This run uses the ASAP7 PDK with modified .lib files. The gates' delay, capacitance and power values were changed, so the results differ from those of the original ASAP7. The other PDK files (.lef, .gds, wire RC) are unchanged.

File: src/rtl/calc_pkg.sv
// Shared opcodes, ring-phase constants and sequencer states for the accumulator machine.
package calc_pkg;

  localparam logic [3:0] OpNop  = 4'h0;
  localparam logic [3:0] OpLdi  = 4'h1;
  localparam logic [3:0] OpAddi = 4'h2;
  localparam logic [3:0] OpSubi = 4'h3;
  localparam logic [3:0] OpAndi = 4'h4;
  localparam logic [3:0] OpOri  = 4'h5;
  localparam logic [3:0] OpXori = 4'h6;
  localparam logic [3:0] OpShl  = 4'h7;
  localparam logic [3:0] OpShr  = 4'h8;
  localparam logic [3:0] OpJmp  = 4'h9;
  localparam logic [3:0] OpJz   = 4'hA;
  localparam logic [3:0] OpHalt = 4'hF;

  // Ring value whose arrival triggers each phase action.
  localparam logic [3:0] PhFetch  = 4'b0100;
  localparam logic [3:0] PhDecode = 4'b0010;
  localparam logic [3:0] PhExec   = 4'b0001;
  localparam logic [3:0] PhWb     = 4'b1000;

  typedef enum logic [2:0] {
    StWaitF,
    StWaitD,
    StWaitE,
    StWaitW,
    StDone
  } state_e;

  function automatic logic is_alu_op(input logic [3:0] op);
    return (op >= OpLdi) && (op <= OpShr);
  endfunction

  function automatic logic is_legal_op(input logic [3:0] op);
    return (op <= OpJz) || (op == OpHalt);
  endfunction

endpackage

File: src/rtl/calc_alu.sv
// Combinational ALU: result plus Z and C for one accumulator instruction.
module calc_alu
  import calc_pkg::*;
#(
  parameter int unsigned DATA_W = 8
) (
  input  logic [3:0]        op_i,
  input  logic [DATA_W-1:0] acc_i,
  input  logic [DATA_W-1:0] imm_i,
  input  logic              c_i,
  output logic [DATA_W-1:0] res_o,
  output logic              z_o,
  output logic              c_o
);

  always_comb begin
    res_o = acc_i;
    c_o   = c_i;
    case (op_i)
      OpLdi: begin
        res_o = imm_i;
        c_o   = 1'b0;
      end
      OpAddi: {c_o, res_o} = {1'b0, acc_i} + {1'b0, imm_i};
      // MSB of the widened difference is the borrow.
      OpSubi: {c_o, res_o} = {1'b0, acc_i} - {1'b0, imm_i};
      OpAndi: res_o = acc_i & imm_i;
      OpOri:  res_o = acc_i | imm_i;
      OpXori: res_o = acc_i ^ imm_i;
      OpShl: begin
        c_o   = acc_i[DATA_W-1];
        res_o = {acc_i[DATA_W-2:0], 1'b0};
      end
      OpShr: begin
        c_o   = acc_i[0];
        res_o = {1'b0, acc_i[DATA_W-1:1]};
      end
      default: ;
    endcase
    z_o = (res_o == '0);
  end

endmodule

File: src/rtl/calc_controller.sv
// Ring-phase-driven fetch/decode/execute/writeback sequencer for an 8-bit accumulator machine.
// Define CALC_ILLEGAL_CHK_EN to enable the sticky err flag and its detection logic.
module calc_controller
  import calc_pkg::*;
#(
  parameter int unsigned DATA_W = 8,
  parameter int unsigned ADDR_W = 4
) (
  input  logic              clk,
  input  logic              clr,
  input  logic [3:0]        q,
  output logic [ADDR_W-1:0] imem_addr,
  input  logic [7:0]        imem_data,
  output logic [DATA_W-1:0] acc_o,
  output logic              zero_o,
  output logic              carry_o,
  output logic              calc_done,
  output logic              err
);

  state_e             state_q, state_d;
  logic [3:0]         q_prev_q, q_prev_d;
  logic [ADDR_W-1:0]  pc_q, pc_d;
  logic [7:0]         ir_q, ir_d;
  logic [3:0]         op_q, op_d;
  logic               jump_q, jump_d, halt_q, halt_d;
  logic [DATA_W-1:0]  res_q, res_d, acc_q, acc_d;
  logic               z_tmp_q, z_tmp_d, c_tmp_q, c_tmp_d;
  logic               zero_q, zero_d, carry_q, carry_d;

  logic               q_onehot, q_edge, fire;
  logic [3:0]         exp_q, exp_prev, opcode;
  logic [DATA_W-1:0]  alu_res;
  logic               alu_z, alu_c;

  assign opcode   = ir_q[7:4];
  assign q_onehot = (q != 4'b0) && ((q & (q - 4'b1)) == 4'b0);
  assign q_edge   = q_onehot && (q != q_prev_q);

  always_comb begin
    exp_q = 4'b0;
    unique case (state_q)
      StWaitF: exp_q = PhFetch;
      StWaitD: exp_q = PhDecode;
      StWaitE: exp_q = PhExec;
      StWaitW: exp_q = PhWb;
      default: exp_q = 4'b0;
    endcase
  end

  // The ring shifts right, so the expected predecessor is the left rotation.
  assign exp_prev = {exp_q[2:0], exp_q[3]};
  assign fire     = q_edge && (q == exp_q) && (q_prev_q == exp_prev);

  calc_alu #(
    .DATA_W(DATA_W)
  ) u_alu (
    .op_i (op_q),
    .acc_i(acc_q),
    .imm_i(DATA_W'(ir_q[3:0])),
    .c_i  (carry_q),
    .res_o(alu_res),
    .z_o  (alu_z),
    .c_o  (alu_c)
  );

  always_comb begin
    state_d  = state_q;
    q_prev_d = q_onehot ? q : q_prev_q;
    pc_d     = pc_q;
    ir_d     = ir_q;
    op_d     = op_q;
    jump_d   = jump_q;
    halt_d   = halt_q;
    res_d    = res_q;
    z_tmp_d  = z_tmp_q;
    c_tmp_d  = c_tmp_q;
    acc_d    = acc_q;
    zero_d   = zero_q;
    carry_d  = carry_q;
    if (fire) begin
      unique case (state_q)
        StWaitF: begin
          ir_d    = imem_data;
          state_d = StWaitD;
        end
        StWaitD: begin
          op_d    = is_legal_op(opcode) ? opcode : OpNop;
          jump_d  = (opcode == OpJmp) || ((opcode == OpJz) && zero_q);
          halt_d  = (opcode == OpHalt);
          state_d = StWaitE;
        end
        StWaitE: begin
          res_d   = alu_res;
          z_tmp_d = alu_z;
          c_tmp_d = alu_c;
          state_d = StWaitW;
        end
        StWaitW: begin
          acc_d   = res_q;
          carry_d = c_tmp_q;
          if (is_alu_op(op_q)) zero_d = z_tmp_q;
          if (halt_q) begin
            state_d = StDone;
          end else begin
            pc_d    = jump_q ? ADDR_W'(ir_q[3:0]) : pc_q + ADDR_W'(1);
            state_d = StWaitF;
          end
        end
        default: state_d = state_q;
      endcase
    end
  end

  always_ff @(posedge clk or posedge clr) begin
    if (clr) begin
      state_q  <= StWaitF;
      q_prev_q <= PhWb;
      pc_q     <= '0;
      ir_q     <= '0;
      op_q     <= OpNop;
      jump_q   <= 1'b0;
      halt_q   <= 1'b0;
      res_q    <= '0;
      z_tmp_q  <= 1'b0;
      c_tmp_q  <= 1'b0;
      acc_q    <= '0;
      zero_q   <= 1'b0;
      carry_q  <= 1'b0;
    end else begin
      state_q  <= state_d;
      q_prev_q <= q_prev_d;
      pc_q     <= pc_d;
      ir_q     <= ir_d;
      op_q     <= op_d;
      jump_q   <= jump_d;
      halt_q   <= halt_d;
      res_q    <= res_d;
      z_tmp_q  <= z_tmp_d;
      c_tmp_q  <= c_tmp_d;
      acc_q    <= acc_d;
      zero_q   <= zero_d;
      carry_q  <= carry_d;
    end
  end

`ifdef CALC_ILLEGAL_CHK_EN
  logic err_q, err_d;

  always_comb begin
    err_d = err_q;
    if (!q_onehot) err_d = 1'b1;
    if (q_edge && !fire && (state_q != StDone)) err_d = 1'b1;
    if (fire && (state_q == StWaitD) && !is_legal_op(opcode)) err_d = 1'b1;
  end

  always_ff @(posedge clk or posedge clr) begin
    if (clr) err_q <= 1'b0;
    else     err_q <= err_d;
  end

  assign err = err_q;
`else
  assign err = 1'b0;
`endif

  assign imem_addr = pc_q;
  assign acc_o     = acc_q;
  assign zero_o    = zero_q;
  assign carry_o   = carry_q;
  assign calc_done = (state_q == StDone);

endmodule

File: config.mk
export PLATFORM = asap7
export DESIGN_NAME = calc_controller
export DESIGN_NICKNAME = d
export VERILOG_FILES = /design/src/rtl/calc_pkg.sv /design/src/rtl/calc_alu.sv /design/src/rtl/calc_controller.sv
export SDC_FILE = /design/constraint.sdc
export NUM_CORES = 1
export LEC_CHECK = 0
export BUFFER_PORTS_ARGS = -buffer_cell BUFx2_ASAP7_75t_R
export CAP_MARGIN = 10
export CORE_UTILIZATION = 25
export CORNER = TC
export CTS_CLUSTER_SIZE = 14
export DETAILED_ROUTE_END_ITERATION = 7
export PLACE_DENSITY = 0.49
export SETUP_SLACK_MARGIN = 20.0
export SYNTH_ARGS = -nofsm -noshare
export SYNTH_HDL_FRONTEND = slang
export SYNTH_HIERARCHICAL = 1
export SYNTH_MINIMUM_KEEP_SIZE = 0
export SYNTH_SLANG_ARGS = --single-unit
export TC_NLDM_LIB_FILES = /design/modified/asap7sc7p5t_AO_RVT_TT_nldm_211120.lib /design/modified/asap7sc7p5t_INVBUF_RVT_TT_nldm_220122.lib /design/modified/asap7sc7p5t_OA_RVT_TT_nldm_211120.lib /design/modified/asap7sc7p5t_SIMPLE_RVT_TT_nldm_211120.lib /design/modified/asap7sc7p5t_SEQ_RVT_TT_nldm_220123.lib
File: constraint.sdc
# times in ps, capacitances in fF
create_clock -name clk -period 641 [get_ports clk]
set_clock_uncertainty 10 [all_clocks]
set_input_delay 128.2 -clock clk [delete_from_list [all_inputs] [get_ports clk]]
set_output_delay 128.2 -clock clk [all_outputs]
set_load 3 [all_outputs]
File: asap7_excerpts/config.mk
# From asap7/config.mk (excerpt)
# The design's config.mk overrides what is set with ?=.
export DONT_USE_CELLS          = *x1p*_ASAP7* *xp*_ASAP7*
export DONT_USE_CELLS          += SDF* ICG*
export IO_PLACER_H             ?= M4
export IO_PLACER_V             ?= M5
export PLACE_DENSITY ?= 0.60
export MIN_ROUTING_LAYER       ?= M2
export MIN_CLK_ROUTING_LAYER   ?= M4
export MAX_ROUTING_LAYER       ?= M7
File: asap7_excerpts/tech.lef
# From asap7/lef/asap7_tech_1x_201209.lef (excerpt)
LAYER M1
  TYPE ROUTING ;
  DIRECTION VERTICAL ;
  PITCH 0.036 ;
  WIDTH 0.018 ;
END M1
LAYER M2
  TYPE ROUTING ;
  DIRECTION HORIZONTAL ;
  WIDTH 0.018 ;
  PITCH 0.045 0.036 ;
END M2
LAYER M3
  TYPE ROUTING ;
  DIRECTION VERTICAL ;
  PITCH 0.036 ;
  WIDTH 0.018 ;
END M3
LAYER M4
  TYPE ROUTING ;
  DIRECTION HORIZONTAL ;
  PITCH 0.048 ;
  WIDTH 0.024 ;
END M4
LAYER M5
  TYPE ROUTING ;
  DIRECTION VERTICAL ;
  PITCH 0.048 ;
  WIDTH 0.024 ;
END M5
LAYER M6
  TYPE ROUTING ;
  DIRECTION HORIZONTAL ;
  PITCH 0.064 ;
  WIDTH 0.032 ;
END M6
LAYER M7
  TYPE ROUTING ;
  DIRECTION VERTICAL ;
  PITCH 0.064 ;
  WIDTH 0.032 ;
  TYPE ROUTING ;
  DIRECTION VERTICAL ;
END M7
# From asap7/lef/asap7sc7p5t_28_R_1x_220121a.lef (excerpt)
SITE asap7sc7p5t
  CLASS CORE ;
  SIZE 0.054 BY 0.270 ;
END asap7sc7p5t
File: asap7_excerpts/setRC.tcl
# From asap7/setRC.tcl (excerpt)
# kohm/um and fF/um, for estimates until the routed wires are extracted.
set_layer_rc -layer M2 -resistance 4.62311E-02 -capacitance 1.84542E-01
set_layer_rc -layer M3 -resistance 3.63251E-02 -capacitance 1.53955E-01
set_layer_rc -layer M4 -resistance 2.03083E-02 -capacitance 1.89434E-01
set_layer_rc -layer M5 -resistance 1.93005E-02 -capacitance 1.71593E-01
set_layer_rc -layer M6 -resistance 1.18619E-02 -capacitance 1.76146E-01
set_layer_rc -layer M7 -resistance 1.25311E-02 -capacitance 1.47030E-01
set_wire_rc -signal -resistance 3.23151E-02 -capacitance 1.73323E-01
set_wire_rc -clock -resistance 5.13971E-02 -capacitance 1.44549E-01
File: asap7_excerpts/modified/cells.lib
/* modified .lib: these are not the original PDK's values */
/* An excerpt, not the whole library; the values are the modified ones that the flow read. It holds,
   for a selection of cell families, the type with the most total area after synthesis of run 1.
   Some cells of the worst setup path after layout of run 1 are included. Some of that path's arcs
   have their delay table, with only the index points near the path's slews and loads. Of an arc's
   conditions, only those that set its delay on the path are kept. Further tables are examples, with
   their first few index points only. Units and nominal conditions, the same in each file, are given
   once. Everything else is left out. */
/* /design/modified/asap7sc7p5t_AO_RVT_TT_nldm_211120.lib (modified) */
library (asap7sc7p5t_AO_RVT_TT_nldm_211120) {
  delay_model : table_lookup;
  capacitive_load_unit (1,ff);
  leakage_power_unit : "1pW";
  time_unit : "1ps";
  voltage_unit : "1V";
  nom_voltage : 0.7;
  lu_table_template (delay_template_7x7_x1) {
    variable_1 : input_net_transition;
    variable_2 : total_output_net_capacitance;
  }
  power_lut_template (power_template_7x7_x1) {
    variable_1 : input_transition_time;
    variable_2 : total_output_net_capacitance;
  }
  cell (AO21x1_ASAP7_75t_R) {
    area : 0.08748;
    leakage_power () {
      value : 246.306;
    }
    pin (Y) {
      direction : output;
      function : "(A1 * A2) + (B)";
      timing () {
        related_pin : "A1";
        timing_sense : positive_unate;
        timing_type : combinational;
        cell_rise (delay_template_7x7_x1) {
          index_1 ("5, 10");
          index_2 ("0.72, 1.44, 2.88");
          values ( \
            "9.42396, 11.2736, 14.6347", \
            "10.0502, 11.8989, 15.2569" \
          );
        }
      }
      internal_power () {
        related_pin : "B";
        when : "(!A1 * !A2)";
        rise_power (power_template_7x7_x1) {
          index_1 ("5, 10, 20");
          index_2 ("0.72, 1.44, 2.88");
          values ( \
            "0.193048, 0.200791, 0.20713", \
            "0.185102, 0.192408, 0.19898", \
            "0.177317, 0.183474, 0.191768" \
          );
        }
      }
    }
    pin (A1) {
      direction : input;
      capacitance : 0.461501;
    }
    pin (A2) {
      direction : input;
      capacitance : 0.473117;
    }
    pin (B) {
      direction : input;
      capacitance : 0.473712;
    }
  }
}
/* /design/modified/asap7sc7p5t_INVBUF_RVT_TT_nldm_220122.lib (modified) */
library (asap7sc7p5t_INVBUF_RVT_TT_nldm_211120) {
  lu_table_template (delay_template_7x7_x1) {
    variable_1 : input_net_transition;
    variable_2 : total_output_net_capacitance;
  }
  cell (BUFx2_ASAP7_75t_R) {
    area : 0.0729;
    leakage_power () {
      value : 162.347;
    }
    pin (Y) {
      direction : output;
      function : "A";
      timing () {
        related_pin : "A";
        timing_sense : positive_unate;
        timing_type : combinational;
        cell_fall (delay_template_7x7_x1) {
          index_1 ("5, 10");
          index_2 ("1.44, 2.88, 5.76");
          values ( \
            "10.5273, 12.2651, 15.2649", \
            "11.488, 13.2381, 16.2382" \
          );
        }
      }
    }
    pin (A) {
      direction : input;
      capacitance : 0.475508;
    }
  }
  cell (INVx1_ASAP7_75t_R) {
    area : 0.04374;
    leakage_power () {
      value : 64.9717;
    }
    pin (Y) {
      direction : output;
      function : "!A";
      timing () {
        related_pin : "A";
        timing_sense : negative_unate;
        timing_type : combinational;
        cell_rise (delay_template_7x7_x1) {
          index_1 ("5, 10, 20");
          index_2 ("0.72, 1.44, 2.88");
          values ( \
            "4.21336, 6.00316, 9.50105", \
            "5.30661, 7.0857, 10.5609", \
            "7.07185, 9.31385, 12.9104" \
          );
        }
      }
    }
    pin (A) {
      direction : input;
      capacitance : 0.533138;
    }
  }
}
/* /design/modified/asap7sc7p5t_OA_RVT_TT_nldm_211120.lib (modified) */
library (asap7sc7p5t_OA_RVT_TT_nldm_211120) {
  lu_table_template (delay_template_7x7_x1) {
    variable_1 : input_net_transition;
    variable_2 : total_output_net_capacitance;
  }
  cell (OA211x2_ASAP7_75t_R) {
    area : 0.11664;
    pin (Y) {
      direction : output;
      function : "(A1 * B * C) + (A2 * B * C)";
      timing () {
        related_pin : "B";
        timing_sense : positive_unate;
        timing_type : combinational;
        when : "(A1 * A2 * C)";
        cell_fall (delay_template_7x7_x1) {
          index_1 ("5, 10, 20, 40");
          index_2 ("1.44, 2.88, 5.76");
          values ( \
            "29.8265, 33.2342, 38.6981", \
            "31.3101, 34.7464, 40.1781", \
            "34.1154, 37.5352, 43.0036", \
            "40.5686, 43.9431, 49.4549" \
          );
        }
      }
    }
    pin (A1) {
      direction : input;
      capacitance : 0.483211;
    }
    pin (A2) {
      direction : input;
      capacitance : 0.511739;
    }
    pin (B) {
      direction : input;
      capacitance : 0.389874;
    }
    pin (C) {
      direction : input;
      capacitance : 0.400409;
    }
  }
  cell (OA21x2_ASAP7_75t_R) {
    area : 0.10206;
    leakage_power () {
      value : 197.382;
    }
    pin (Y) {
      direction : output;
      function : "(A1 * B) + (A2 * B)";
    }
    pin (A1) {
      direction : input;
      capacitance : 0.549137;
    }
    pin (A2) {
      direction : input;
      capacitance : 0.579042;
    }
    pin (B) {
      direction : input;
      capacitance : 0.566927;
    }
  }
}
/* /design/modified/asap7sc7p5t_SIMPLE_RVT_TT_nldm_211120.lib (modified) */
library (asap7sc7p5t_SIMPLE_RVT_TT_nldm_211120) {
  lu_table_template (delay_template_7x7_x1) {
    variable_1 : input_net_transition;
    variable_2 : total_output_net_capacitance;
  }
  power_lut_template (power_template_7x7_x1) {
    variable_1 : input_transition_time;
    variable_2 : total_output_net_capacitance;
  }
  cell (AND3x1_ASAP7_75t_R) {
    area : 0.08748;
    leakage_power () {
      value : 137.034;
    }
    pin (Y) {
      direction : output;
      function : "(A * B * C)";
      timing () {
        related_pin : "A";
        timing_sense : positive_unate;
        timing_type : combinational;
        cell_rise (delay_template_7x7_x1) {
          index_1 ("5, 10");
          index_2 ("0.72, 1.44, 2.88");
          values ( \
            "13.799, 16.1819, 20.2571", \
            "14.6154, 17.0281, 21.0565" \
          );
        }
      }
    }
    pin (A) {
      direction : input;
      capacitance : 0.607448;
    }
    pin (B) {
      direction : input;
      capacitance : 0.569605;
    }
    pin (C) {
      direction : input;
      capacitance : 0.568859;
    }
  }
  cell (MAJx2_ASAP7_75t_R) {
    area : 0.13122;
    leakage_power () {
      value : 212.372;
    }
    pin (Y) {
      direction : output;
      function : "(A * B) + (A * C) + (B * C)";
      timing () {
        related_pin : "A";
        timing_sense : positive_unate;
        timing_type : combinational;
        cell_rise (delay_template_7x7_x1) {
          index_1 ("5, 10, 20");
          index_2 ("1.44, 2.88");
          values ( \
            "13.7381, 16.1759", \
            "14.6733, 17.1062", \
            "16.7239, 19.1473" \
          );
        }
      }
    }
    pin (A) {
      direction : input;
      capacitance : 0.460166;
    }
    pin (B) {
      direction : input;
      capacitance : 0.868337;
    }
    pin (C) {
      direction : input;
      capacitance : 0.738438;
    }
  }
  cell (NAND2x1_ASAP7_75t_R) {
    area : 0.08748;
    leakage_power () {
      value : 144.152;
    }
    pin (Y) {
      direction : output;
      function : "(!A) + (!B)";
    }
    pin (A) {
      direction : input;
      capacitance : 0.722834;
    }
    pin (B) {
      direction : input;
      capacitance : 0.722942;
    }
  }
  cell (NAND2x2_ASAP7_75t_R) {
    area : 0.1458;
    pin (Y) {
      direction : output;
      function : "(!A) + (!B)";
      timing () {
        related_pin : "A";
        timing_sense : negative_unate;
        timing_type : combinational;
        cell_rise (delay_template_7x7_x1) {
          index_1 ("80, 160, 320");
          index_2 ("5.76, 11.52");
          values ( \
            "33.3232, 44.3211", \
            "45.8995, 61.203", \
            "64.0818, 84.6663" \
          );
        }
      }
    }
    pin (A) {
      direction : input;
      capacitance : 1.4031;
    }
    pin (B) {
      direction : input;
      capacitance : 1.48885;
    }
  }
  cell (NOR2x1_ASAP7_75t_R) {
    area : 0.08748;
    leakage_power () {
      value : 166.587;
    }
    pin (Y) {
      direction : output;
      function : "(!A * !B)";
      timing () {
        related_pin : "A";
        timing_sense : negative_unate;
        timing_type : combinational;
        cell_rise (delay_template_7x7_x1) {
          index_1 ("5, 10");
          index_2 ("0.72, 1.44, 2.88");
          values ( \
            "8.07165, 10.5117, 15.3186", \
            "9.37932, 11.8386, 16.6705" \
          );
        }
      }
    }
    pin (A) {
      direction : input;
      capacitance : 1.02139;
    }
    pin (B) {
      direction : input;
      capacitance : 1.03752;
    }
  }
  cell (OR4x1_ASAP7_75t_R) {
    area : 0.10206;
    leakage_power () {
      value : 112.81;
    }
    pin (Y) {
      direction : output;
      function : "(A) + (B) + (C) + (D)";
      timing () {
        related_pin : "C";
        timing_sense : positive_unate;
        timing_type : combinational;
        cell_fall (delay_template_7x7_x1) {
          index_1 ("10, 20");
          index_2 ("0.72, 1.44");
          values ( \
            "36.6519, 40.6819", \
            "38.6533, 42.6983" \
          );
        }
      }
    }
    pin (A) {
      direction : input;
      capacitance : 0.631946;
    }
    pin (B) {
      direction : input;
      capacitance : 0.584966;
    }
    pin (C) {
      direction : input;
      capacitance : 0.580644;
    }
    pin (D) {
      direction : input;
      capacitance : 0.601266;
    }
  }
  cell (TIEHIx1_ASAP7_75t_R) {
    area : 0.04374;
    leakage_power () {
      value : 1.37663;
    }
    pin (H) {
      direction : output;
      function : "1";
    }
  }
  cell (XNOR2x1_ASAP7_75t_R) {
    area : 0.17496;
    pin (Y) {
      direction : output;
      function : "(A * B) + (!A * !B)";
      timing () {
        related_pin : "A";
        timing_sense : positive_unate;
        timing_type : combinational;
        when : "B";
        cell_fall (delay_template_7x7_x1) {
          index_1 ("10, 20, 40");
          index_2 ("0.72, 1.44");
          values ( \
            "19.004, 21.1888", \
            "22.2106, 24.4494", \
            "27.422, 29.6523" \
          );
        }
      }
    }
    pin (A) {
      direction : input;
      capacitance : 1.29163;
    }
    pin (B) {
      direction : input;
      capacitance : 1.2889;
    }
  }
  cell (XNOR2x2_ASAP7_75t_R) {
    area : 0.16038;
    leakage_power () {
      value : 499.093;
    }
    pin (Y) {
      direction : output;
      function : "(A * B) + (!A * !B)";
      internal_power () {
        related_pin : "B";
        when : "!A";
        rise_power (power_template_7x7_x1) {
          index_1 ("5, 10, 20");
          index_2 ("1.44, 2.88, 5.76");
          values ( \
            "0.504382, 0.512455, 0.520388", \
            "0.500304, 0.508042, 0.515685", \
            "0.494299, 0.502037, 0.510115" \
          );
        }
      }
    }
    pin (A) {
      direction : input;
      capacitance : 0.826757;
    }
    pin (B) {
      direction : input;
      capacitance : 0.799296;
    }
  }
}
/* /design/modified/asap7sc7p5t_SEQ_RVT_TT_nldm_220123.lib (modified) */
library (asap7sc7p5t_SEQ_RVT_TT_nldm_220123) {
  lu_table_template (delay_template_7x7) {
    variable_1 : input_net_transition;
    variable_2 : total_output_net_capacitance;
  }
  power_lut_template (passive_power_template_7x1) {
    variable_1 : input_transition_time;
  }
  cell (DFFASRHQNx1_ASAP7_75t_R) {
    area : 0.37908;
    leakage_power () {
      value : 363.579;
    }
    pin (QN) {
      direction : output;
      function : "IQN";
      timing () {
        related_pin : "CLK";
        timing_sense : non_unate;
        timing_type : rising_edge;
        cell_rise (delay_template_7x7) {
          index_1 ("5, 10");
          index_2 ("0.72, 1.44, 2.88");
          values ( \
            "40.0031, 44.0486, 50.7012", \
            "41.3483, 45.3926, 52.0497" \
          );
        }
      }
    }
    pin (CLK) {
      direction : input;
      capacitance : 0.435125;
      internal_power () {
        when : "(!D * !RESETN * !SETN * !QN)";
        rise_power (passive_power_template_7x1) {
          index_1 ("5, 10");
          values ( \
            "0.277695, 0.274672" \
          );
        }
      }
    }
    pin (D) {
      direction : input;
      capacitance : 0.527978;
    }
    pin (RESETN) {
      direction : input;
      capacitance : 0.695403;
    }
    pin (SETN) {
      direction : input;
      capacitance : 1.01468;
    }
    ff (IQN,IQNN) {
      clear : "!SETN";
      clocked_on : "CLK";
      next_state : "!D";
      preset : "!RESETN";
    }
  }
}
The following results are with the modified .lib, not the original.
# The excerpt's cells in the synthesized netlist of run 1
# lib_cell count area_um2
set synth_cell_usage {}
lappend synth_cell_usage {DFFASRHQNx1 45 17.059}
lappend synth_cell_usage {AO21x1 54 4.724}
lappend synth_cell_usage {XNOR2x2 23 3.689}
lappend synth_cell_usage {INVx1 76 3.324}
lappend synth_cell_usage {OA21x2 31 3.164}
lappend synth_cell_usage {AND3x1 34 2.974}
lappend synth_cell_usage {BUFx2 26 1.895}
lappend synth_cell_usage {OA211x2 15 1.750}
lappend synth_cell_usage {NAND2x1 14 1.225}
lappend synth_cell_usage {MAJx2 9 1.181}
lappend synth_cell_usage {OR4x1 10 1.021}
lappend synth_cell_usage {NAND2x2 5 0.729}
lappend synth_cell_usage {NOR2x1 8 0.700}
lappend synth_cell_usage {XNOR2x1 4 0.700}
lappend synth_cell_usage {TIEHIx1 1 0.044}
lappend synth_cell_usage {{other types (25)} 128 15.936}
lappend synth_cell_usage {{all cells} 483 60.113}

# Worst setup path after layout of run 1, arc by arc
# With extracted wires. A load is pins plus wire; the timer also models wire resistance, so a delay can differ from the table's value at that load.
dict set report layout_path_start {
  kind {input port to flip-flop}
  input_arrival_ps 128.2
}
# lib_cell arc edge_in_out wire_delay_in_ps input_transition_ps output_load_fF arc_delay_ps
set layout_path_arcs {}
lappend layout_path_arcs {BUFx2 {A to Y} {fall to fall} 0.0 0.1 5.38 13.8}
lappend layout_path_arcs {XNOR2x1 {A to Y} {fall to fall} 0.3 13.5 0.63 19.8}
lappend layout_path_arcs {OR4x1 {C to Y} {fall to fall} 0.0 14.7 0.53 36.5}
lappend layout_path_arcs {OA211x2 {B to Y} {fall to fall} 0.0 12.2 0.51 29.7}
lappend layout_path_arcs {OA211x2 {C to Y} {fall to fall} 0.0 10.5 34.11 78.2}
lappend layout_path_arcs {NAND2x2 {A to Y} {fall to rise} 9.5 119.4 7.04 42.2}
lappend layout_path_arcs {OA21x2 {A2 to Y} {rise to rise} 0.6 47.7 0.85 25.7}
dict set report layout_path_end {
  arrival_time_ps 384.9
  required_time_ps 648.7
  setup_slack_ps 263.8
}

The following results are with the modified .lib, not the original.
==> results of run 1 <==
[critical path: stages]
cell                 delay [ps]
BUFx2_ASAP7_75t_R            14
XNOR2x1_ASAP7_75t_R          20
OR4x1_ASAP7_75t_R            37
OA211x2_ASAP7_75t_R          30
OA211x2_ASAP7_75t_R          78
NAND2x2_ASAP7_75t_R          42
OA21x2_ASAP7_75t_R           26
[power breakdown]
part | total (uW) | switching [uW] | internal [uW]
sequential | 63.0 | 2.30 | 60.6
combinational | 24.3 | 12.0 | 12.2
clock | 49.3 | 27.3 | 22.1
total | 137 | 41.6 | 94.9
[cell usage after synthesis (2+ instances only)]
cell / number
OR4x1_ASAP7_75t_R: 10
BUFx6f_ASAP7_75t_R: 2
FAx1_ASAP7_75t_R: 3
DFFASRHQNx1_ASAP7_75t_R: 45
AO21x1_ASAP7_75t_R: 54
AND5x1_ASAP7_75t_R: 2
AOI211x1_ASAP7_75t_R: 3
XNOR2x1_ASAP7_75t_R: 4
OR3x1_ASAP7_75t_R: 10
OA211x2_ASAP7_75t_R: 15
AO31x2_ASAP7_75t_R: 4
OA21x2_ASAP7_75t_R: 31
AO22x1_ASAP7_75t_R: 2
XNOR2x2_ASAP7_75t_R: 23
AOI22x1_ASAP7_75t_R: 2
OAI21x1_ASAP7_75t_R: 9
AOI221x1_ASAP7_75t_R: 5
NAND3x1_ASAP7_75t_R: 3
AO32x1_ASAP7_75t_R: 7
NOR2x1_ASAP7_75t_R: 8
AND3x1_ASAP7_75t_R: 34
AOI21x1_ASAP7_75t_R: 14
AND2x2_ASAP7_75t_R: 19
NAND2x1_ASAP7_75t_R: 14
AO221x1_ASAP7_75t_R: 4
OR2x2_ASAP7_75t_R: 7
MAJx2_ASAP7_75t_R: 9
NAND2x2_ASAP7_75t_R: 5
BUFx2_ASAP7_75t_R: 26
AO222x2_ASAP7_75t_R: 2
INVx1_ASAP7_75t_R: 76
XOR2x2_ASAP7_75t_R: 7
AND4x1_ASAP7_75t_R: 11
BUFx3_ASAP7_75t_R: 6
OA31x2_ASAP7_75t_R: 2
[through the flow]
step	cells	cell area, sq um	hold slack (ps)	setup WS, ps
global route	652	65.9	30.0	254
floorplan	535	62.4	28.7	315
detailed placement	644	65.1	29.8	232
global placement	644	65.1	30.2	233
finish	652	65.9	29.1	264
CTS	652	65.9	29.4	266
[final cells by class]
| cell class | count | share of cell area, % |
|---|---|---|
| multi-input cells | 326 | 56.1 |
| flip-flops and latches | 45 | 25.9 |
| inverters | 76 | 5.05 |
| well taps | 114 | 5.05 |
| tie cells | 54 | 3.59 |
| repair buffers | 29 | 3.23 |
| clock buffers | 5 | 0.775 |
| clock inverters | 3 | 0.332 |
[cells in the final DEF (no fill, tap or decap), drive strengths merged, types with 2 or more instances in the layout]
cell / count
INV: 79
TIELO: 9
TIEHI: 45
AND4: 11
OA21: 31
NAND2: 19
XOR2: 7
BUF: 34
AO221: 4
OAI21: 9
OR3: 10
AO22: 2
FA: 3
XNOR2: 27
AOI221: 5
OA31: 2
AOI22: 2
AOI211: 3
AOI21: 14
DFFASRHQN: 45
OR4: 10
MAJ: 9
NOR2: 8
AO21: 54
AO222: 2
AND5: 2
AO31: 4
OR2: 7
AND3: 34
OA211: 15
AO32: 7
AND2: 19
NAND3: 3
[worst max path at each step]
| stage | from | to | depth (start not counted) |
|---|---|---|---|
| after floorplan | q[0] | c_tmp_q | 8 |
| after global placement | q[0] | res_q[1] | 7 |
| after detailed placement | q[0] | res_q[0] | 7 |
| after CTS | q[0] | res_q[0] | 7 |
| after global routing | q[1] | res_q[0] | 7 |
| final | q[0] | res_q[0] | 7 |
[state kept, by name, summed over array words and instances, names as in the netlist]
register	cells
q_prev_q	4
imem_addr	4
state_q	3
c_tmp_q	1
zero_o	1
acc_o	8
op_q	4
jump_q	1
ir_q	8
halt_q	1
res_q	8
z_tmp_q	1
carry_o	1
[logic make-up (layout without fill, tap and decap cells)]
group	after synthesis	after routing	synth area share, %
and+or+nand+nor	124	124	19.6
xor gates and xnor gates	34	34	9.17
other	2	54	0.146
buffers and inverters	110	113	10.0
DFF	45	45	28.4
adders and majority gates	12	12	2.98
AOI/OAI and AO/OA	156	156	29.7
[routing by layer]
layer  global-route usage, %  share of wire [%]
M2                      13.5                 44
M3                      11.0                 50
M4                      1.10                4.6
M5                     0.770                1.3
M6                         0                  0
M7                         0                  0
==> results.tsv, run 1 <==
stage	metric	value	unit
route	vias	4485	
critical_path	endpoint_kind	register	
cells_and_area	layout_filler_cell_count	1125	
power	pwr_density_cell	2070	mW/mm^2
floorplanning	num_rows	57	
clock_tree	tritoncts	built	
cells_and_area	seq_area	17.1	sq um
grt	grt.overflow.total	0	
run_status	run_status	completed	
grt	grt_max_degree	48	
cells_and_area	area_occupied_by_multi_input_gates	36.9	sq um
critical_path	reg2reg_from	state_q[2]	
route	route.m3.wl	672	um
cells_and_area	final_layout_size_suffix_gt1_share	30.1	%
route	avgViaCountPerCell	6.88	
clock_tree	clock_sinks	45	
critical_path	r2r_cells	6	
critical_path	critical_path_peak_fanout	47	
synthesis	asyncSetResetFlopFracSynth	100	%
timing	fmaxAchievable	2.65	GHz
route	detailroute.wirelength.m4	62	um
synthesis	largest_area_contributor_in_the_synthesized_netlist	DFFASRHQNx1_ASAP7_75t_R	
power	totalPowerFinal	137	uW
synthesis	sequential_area_share_after_synthesis	28.4	%
timing	slew_headroom	53.7	%
floorplanning	die_width	17.5	um
timing	finalSetupViolCount	0	
synthesis	yosys.area.top_type_share	28.4	%
power	ir_worst_vdd	0.875	mV
timing	final_period_minus_worst_setup_slack	377	ps
floorplanning	ios	30	
route	drt_iter0_drc	138	
synthesis	syn_avg_cell_area	0.124	sq um
timing	final-max-slew-violation-count	0	
placed_design	placement.io_buffers	28	
route	routed_wl	1350	um
cells_and_area	syn_to_final_growth	9.56	%
min_path	worst_hold_path.endpoint	acc_o[1]	
cells_and_area	finish.net_count	554	
synthesis	synth_area_leaders	DFFASRHQNx1_ASAP7_75t_R, AO21x1_ASAP7_75t_R, XNOR2x2_ASAP7_75t_R	
min_path	holdPathStages	1	
clock_tree	cts_setup_buffers	0	
grt	grt_pass1_wl	2160	um
critical_path	crit-reg2reg-capture	z_tmp_q	
clock_tree	clkSlewWorstSetupHoldPaths	15	ps
timing	hold_violations	0	
cells_and_area	utilization	27.7	%
clock_tree	clockRootBuffer	BUFx4_ASAP7_75t_R	
timing	worstMarginPinSlew	148	ps
route	detailedRoute.firstPassIterationCount	4	
clock_tree	clkLatencyLatePin	33	ps
synthesis	yosys_register_bits	45	
synthesis	synth-warning-count	33	
power	leakage	0.0871	uW
critical_path	setup.worst_path.start_class	input pin	
route	drt-m2-wl	595	um
clock_tree	cts.path.max_buffers	2	
floorplanning	floorplan.die_area	306	sq um
grt	via_count_of_the_first_global_routing_pass	4158	
route	avgRoutedWirePerCell	2.06	um
route	detail_route.drc_violations	0	
timing	setup_tns	0	ps
placed_design	finalWeightedCongestion	0.568	
floorplanning	design.core.area	238	sq um
cells_and_area	antenna_cells	0	
critical_path	required_time_at_the_endpoint_of_the_critical_path	649	ps
critical_path	r2r_slack	290	ps
critical_path	timing.setup.critical_path_class	input pin to register	
floorplanning	floorplan.initialDensity	25.3	%
synthesis	syn_inst	483	
clock_tree	cts_hold_repair.buffers	0	
floorplanning	die_height	17.5	um
synthesis	netlist-cell-type-count	40	
clock_tree	number_of_buffers_created_by_cts	5	
clock_tree	cts.repair.resized	0	
run	max_cap_viol	0	
grt	total_track_usage	5.41	%
placed_design	detailedPlacementHpwl	1010	um
synthesis	synth-main-ff-cell	DFFASRHQNx1_ASAP7_75t_R	
route	antenna_violating_nets_post_route	0	
clock_tree	clock_tree.htree_level_count	2	
timing	rsz0062_at_grt	no	
critical_path	critical_path_arrival	385	ps
min_path	hp-start	acc_o[1]	
synthesis	netlist_area	60.1	sq um
timing	ratio_of_final_minimum_period_to_clock_period	58.8	%
min_path	hold_path.class	register to register	
No activity file was read; power rests on OpenSTA's default activity.
==> run 2: changes to the inputs <==
Clock period 641 ps to 370 ps, I/O delays scaled along.
The following results are with the modified .lib, not the original.
==> run 2 against run 1 <==
  * Final cell count rose by 1.2%
  * Non-clock buffer count grew 8
  * Global-route usage is essentially flat
==> results.tsv, run 2 (same netlist as run 1, synthesis figures left out) <==
stage	metric	value	unit
run_status	run_status	completed	
grt	grt.overflow.total	0	
timing	ratio_of_final_minimum_period_to_clock_period	84.8	%
clock_tree	cts.repair.resized	0	
run	max_cap_viol	0	
clock_tree	clock_sinks	45	
clock_tree	clock_tree.htree_level_count	2	
floorplanning	ios	30	
floorplanning	floorplan.die_area	306	sq um
timing	final_period_minus_worst_setup_slack	314	ps
min_path	hold_path.class	register to register	
critical_path	required_time_at_the_endpoint_of_the_critical_path	379	ps
route	avgRoutedWirePerCell	2.07	um
grt	total_track_usage	5.40	%
floorplanning	floorplan.initialDensity	25.3	%
critical_path	endpoint_kind	register	
power	leakage	0.0892	uW
min_path	hp-start	acc_o[6]	
clock_tree	clkSlewWorstSetupHoldPaths	14	ps
route	antenna_violating_nets_post_route	0	
timing	slew_headroom	67.6	%
grt	grt_pass1_wl	2120	um
placed_design	placedInstanceArea	65.9	sq um
cells_and_area	final_design_area_no_fill	66.7	sq um
timing	final-max-slew-violation-count	0	
cells_and_area	finish.net_count	562	
timing	fmaxAchievable	3.19	GHz
route	routed_wl	1370	um
route	vias	4482	
critical_path	timing.setup.critical_path_class	register to register	
timing	hold_slack	29.6	ps
placed_design	finalWeightedCongestion	0.546	
timing	finalSetupViolCount	0	
clock_tree	cts.path.max_buffers	2	
timing	rsz0062_at_grt	no	
cells_and_area	syn_to_final_growth	10.9	%
power	ir_worst_vdd	1.45	mV
cells_and_area	commonest_cells_after_routing_fill_and_taps_aside	INVx1_ASAP7_75t_R, AO21x1_ASAP7_75t_R, DFFASRHQNx1_ASAP7_75t_R, TIEHIx1_ASAP7_75t_R, AND3x1_ASAP7_75t_R	
cells_and_area	final_layout_size_suffix_gt1_share	31.1	%
floorplanning	num_rows	57	
critical_path	crit-reg2reg-capture	z_tmp_q	
route	detail_route.drc_violations	0	
power	pwr_density_cell	3640	mW/mm^2
critical_path	r2r_cells	9	
clock_tree	cts_setup_buffers	0	
clock_tree	cts_hold_repair.buffers	0	
critical_path	critical_path_arrival	323	ps
route	detailedRoute.firstPassIterationCount	4	
min_path	holdPathStages	1	
floorplanning	design.core.area	238	sq um
route	avgViaCountPerCell	6.79	
grt	via_count_of_the_first_global_routing_pass	4027	
route	drt_iter0_drc	79	
min_path	worst_hold_path.endpoint	acc_o[6]	
cells_and_area	mostFrequentLayoutCell	INVx1_ASAP7_75t_R	
placed_design	detailedPlacementHpwl	1020	um
placed_design	dpl_worst_slack	54.5	ps
clock_tree	number_of_buffers_created_by_cts	5	
clock_tree	tritoncts	built	
grt	grt_max_degree	46	
cells_and_area	antenna_cells	0	
critical_path	reg2reg_from	acc_o[3]	
timing	worstMarginPinSlew	104	ps
critical_path	critical_path_peak_fanout	13	
timing	hold_violations	0	
clock_tree	clockRootBuffer	BUFx4_ASAP7_75t_R	
floorplanning	die_width	17.5	um
floorplanning	die_height	17.5	um
critical_path	r2r_slack	56	ps
timing	postLayoutSetupSlackWorst	56.3	ps
placed_design	placement.io_buffers	28	
clock_tree	clkLatencyLatePin	32	ps
critical_path	setup.worst_path.start_class	register	
timing	setup_tns	0	ps
==> run 2: cell type report <==
type | instances | area (sq um)
timing repair buffer | 37 | 2.89
inverter | 76 | 3.32
tie | 54 | 2.36
clock inverter | 1 | 0.0729
sequential | 45 | 17.1
clock buffer | 7 | 0.700
multi-input combinational | 326 | 36.9
fill | 1125 | 171
tap | 114 | 3.32
==> run 2: report_power, final <==
part / internal (uW) / total, uW / switching [uW] / leakage (uW)
clock: 45.6 / 90.3 / 44.7 / 0.00105
sequential: 105 / 109 / 4.14 / 0.00951
combinational: 22.2 / 43.3 / 21.0 / 0.0786
total: 173 / 243 / 69.9 / 0.0892
==> run 2: how the worst max path moves through the flow <==
| stage | slack, ps | cells after the start | end | startpoint |
|---|---|---|---|---|
| after floorplan | 76 | 12 | c_tmp_q | acc_o[0] |
| after global routing | 47 | 11 | c_tmp_q | acc_o[0] |
| final | 56 | 9 | z_tmp_q | acc_o[3] |
| after global placement | 56 | 11 | c_tmp_q | acc_o[0] |
| after CTS | 56 | 9 | z_tmp_q | acc_o[3] |
| after detailed placement | 54 | 8 | imem_addr[0] | q[0] |
==> run 2: critical path: stages (launching register included) <==
cell and delay (ps):
DFFASRHQNx1_ASAP7_75t_R 48, INVx1_ASAP7_75t_R 31, XNOR2x2_ASAP7_75t_R 46, OA211x2_ASAP7_75t_R 31, OA31x2_ASAP7_75t_R 26, OR3x1_ASAP7_75t_R 31, XNOR2x2_ASAP7_75t_R 26, AOI221x1_ASAP7_75t_R 11
AND4x1_ASAP7_75t_R 20, OA21x2_ASAP7_75t_R 17
==> run 2: routing by layer <==
| layer | share of wire [%] | routed length, um | track usage (%) |
|---|---|---|---|
| M6 | 0 | 0 | 0 |
| M3 | 50 | 684 | 10.9 |
| M4 | 5.7 | 78 | 1.26 |
| M2 | 43 | 586 | 13.2 |
| M7 | 0 | 0 | 0 |
| M5 | 1.3 | 18 | 0.916 |
==> run 2: per-stage QoR <==
| stage | total power [uW] | std cells | util [%] |
|---|---|---|---|
| final | 243 | 660 | 28.0 |
| after detailed placement | 154 | 652 | 27.7 |
| after floorplan | 150 | 535 | - |
| after CTS | 245 | 660 | 28.0 |
| after global placement | 154 | 652 | 27.7 |
| after global routing | 251 | 660 | 28.0 |
==> run 3: changes to the inputs <==
Clock period 370 ps to 300 ps, I/O delays scaled along.
The following results are with the modified .lib, not the original.
==> run 3 against run 2 <==
  * Worst hold slack lost 3.1 ps
  * Via count is 4.5% higher
  * Critical path depth rose by 1
  * Combinational power up 44%
  * Count of clock-buffer cells in the layout is the same
  * Critical path type unchanged
==> results.tsv, run 3 (same netlist as run 1, synthesis figures left out) <==
stage	metric	value	unit
route	antenna_violating_nets_post_route	0	
critical_path	timing.setup.critical_path_class	register to register	
cells_and_area	final_layout_size_suffix_gt1_share	34.7	%
timing	rsz0062_at_grt	yes	
critical_path	crit-reg2reg-capture	c_tmp_q	
placed_design	placement.io_buffers	28	
floorplanning	num_rows	57	
clock_tree	clkSlewWorstSetupHoldPaths	16	ps
route	detailedRoute.firstPassIterationCount	4	
critical_path	critPathMostFrequentCell	OA211x2_ASAP7_75t_R	
floorplanning	die_height	17.5	um
critical_path	cell_breakdown_of_the_critical_path	INVx2, BUFx3, XOR2x2, AND2x2, OA211x2, OR2x2, MAJx2, OA211x2, OR4x1, OA21x2	
critical_path	crit_end	c_tmp_q	
critical_path	setup.worst_path.start_class	register	
route	vias	4684	
floorplanning	ios	30	
cells_and_area	final_design_area_no_fill	69.4	sq um
power	internal_power	259	uW
critical_path	required_time_at_the_endpoint_of_the_critical_path	319	ps
floorplanning	floorplan.initialDensity	25.3	%
clock_tree	clkLatencyLatePin	33	ps
critical_path	worst_setup_path_startpoint	acc_o[4]	
clock_tree	clockRootBuffer	BUFx4_ASAP7_75t_R	
clock_tree	clock_tree.htree_level_count	2	
timing	finalSetupViolCount	0	
floorplanning	floorplan.die_area	306	sq um
critical_path	r2r_cells	10	
route	detail_route.drc_violations	0	
clock_tree	clock_sinks	45	
placed_design	detailedPlacementHpwl	1110	um
cells_and_area	syn_to_final_growth	15.4	%
timing	slew_headroom	79.6	%
route	avgRoutedWirePerCell	2.12	um
power	comb_pwr_share	17.7	%
timing	fmaxAchievable	3.59	GHz
timing	setup_tns	0	ps
placed_design	dpl_worst_slack	11.8	ps
clock_tree	number_of_buffers_created_by_cts	5	
cells_and_area	layout_filler_cell_count	1134	
timing	final-max-slew-violation-count	0	
power	leakage	0.0962	uW
grt	total_track_usage	5.78	%
power	power.share.switching	26.1	%
power	share_seq_of_total_power	37.6	%
critical_path	slowest_stage	DFFASRHQNx1_ASAP7_75t_R	
grt	grt_max_degree	35	
clock_tree	cts.path.max_buffers	2	
route	routed_wl	1450	um
power	pwr_density_cell	5060	mW/mm^2
placed_design	finalWeightedCongestion	0.572	
critical_path	critical_path_peak_fanout	11	
critical_path	slowest_delay	48	ps
cells_and_area	commonest_cells_after_routing_fill_and_taps_aside	INVx1_ASAP7_75t_R, AO21x1_ASAP7_75t_R, DFFASRHQNx1_ASAP7_75t_R, TIEHIx1_ASAP7_75t_R, AND3x1_ASAP7_75t_R	
timing	postLayoutSetupSlackWorst	21.5	ps
power	p_clk_share	44.7	%
floorplanning	die_width	17.5	um
placed_design	placedInstanceArea	67.6	sq um
timing	worstMarginPinSlew	65.1	ps
run	max_cap_viol	0	
min_path	hold_path.class	input pin to asynchronous set/reset pin	
timing	ratio_of_final_minimum_period_to_clock_period	92.8	%
route	avgViaCountPerCell	6.84	
run_status	run_status	completed	
cells_and_area	mostFrequentLayoutCell	INVx1_ASAP7_75t_R	
grt	grt.overflow.total	0	
power	ir_worst_vdd	1.86	mV
route	drt_iter0_drc	133	
timing	hold_violations	0	
grt	via_count_of_the_first_global_routing_pass	4326	
cells_and_area	antenna_cells	0	
clock_tree	tritoncts	built	
critical_path	r2r_slack	22	ps
power	power.net_switching	91.6	uW
critical_path	endpoint_kind	register	
cells_and_area	finish.net_count	587	
grt	grt_pass1_wl	2270	um
floorplanning	design.core.area	238	sq um
critical_path	critical_path_arrival	298	ps
timing	final_period_minus_worst_setup_slack	278	ps
critical_path	reg2reg_from	acc_o[4]	
-- run 3: cell types whose count changed in the layout (fill, tap and decap cells not counted), sizes merged --
cell / previous run / this run
BUF: 44 / 69
-- run 3: layer usage --
layer	GRT usage, %	part of all wire, %	vias up	wire length (um)
M1	-	-	1773	-
M2	13.8	42	2646	610
M3	11.7	49	233	713
M4	1.77	7.3	32	106
M5	0.943	1.6	0	23
M6	0	0	0	0
M7	0	0	-	0
-- run 3: how the worst min path moves through the flow --
stage,end,depth (start not counted)
finish,q_prev_q[0],2
global route,q_prev_q[0],2
CTS,q_prev_q[0],2
detailed placement,acc_o[1],1
global placement,acc_o[2],1
floorplan,acc_o[1],1
-- run 3: per-stage QoR --
| step | std cells | hold WS [ps] | power (uW) | utilization (%) |
|---|---|---|---|---|
| floorplan | 535 | 28.7 | 185 | - |
| global placement | 670 | 30.1 | 194 | 28.4 |
| detailed placement | 670 | 29.9 | 194 | 28.4 |
| CTS | 681 | 27.2 | 352 | 29.0 |
| global route | 685 | 26.4 | 363 | 29.2 |
| finish | 685 | 26.6 | 351 | 29.2 |
-- run 3: power by group through the flow --
stage | clock (uW) | combinational (uW) | sequential [uW]
after floorplan | 0 | 47.6 | 137
after global placement | 0 | 58.4 | 136
after detailed placement | 0 | 58.4 | 136
after CTS | 160 | 58.6 | 133
after global routing | 165 | 65.3 | 132
final | 157 | 62.3 | 132
-- run 3: layout make-up --
| type | instances | area (sq um) | share of cell area [%] |
|---|---|---|---|
| clock buffers | 7 | 1.06 | 1.53 |
| clock inverters | 1 | 0.0729 | 0.105 |
| repair buffers | 62 | 5.13 | 7.40 |
| multi-input cells | 326 | 37.0 | 53.3 |
| inverters | 76 | 3.37 | 4.85 |
| well taps | 114 | 3.32 | 4.79 |
| flip-flops and latches | 45 | 17.1 | 24.6 |
| tie cells | 54 | 2.36 | 3.40 |
-- run 3: repair_timing --
item	CTS	global route
setup buffers	3	4
gates resized for setup	0	1
hold buffers	0	0
pin swaps	1	5
endpoints found under the setup margin	1	8
-- run 3: critical path: cells and delay by family, from the launching register on --
kind                     cells  cell delay (ps)
AO/OA/AOI/OAI                3               83
XOR/XNOR                     1               27
adder cells (fa/ha/maj)      1               16
buffers and inverters        2               20
flip-flops                   1               48
AND/OR/NAND/NOR              3               70
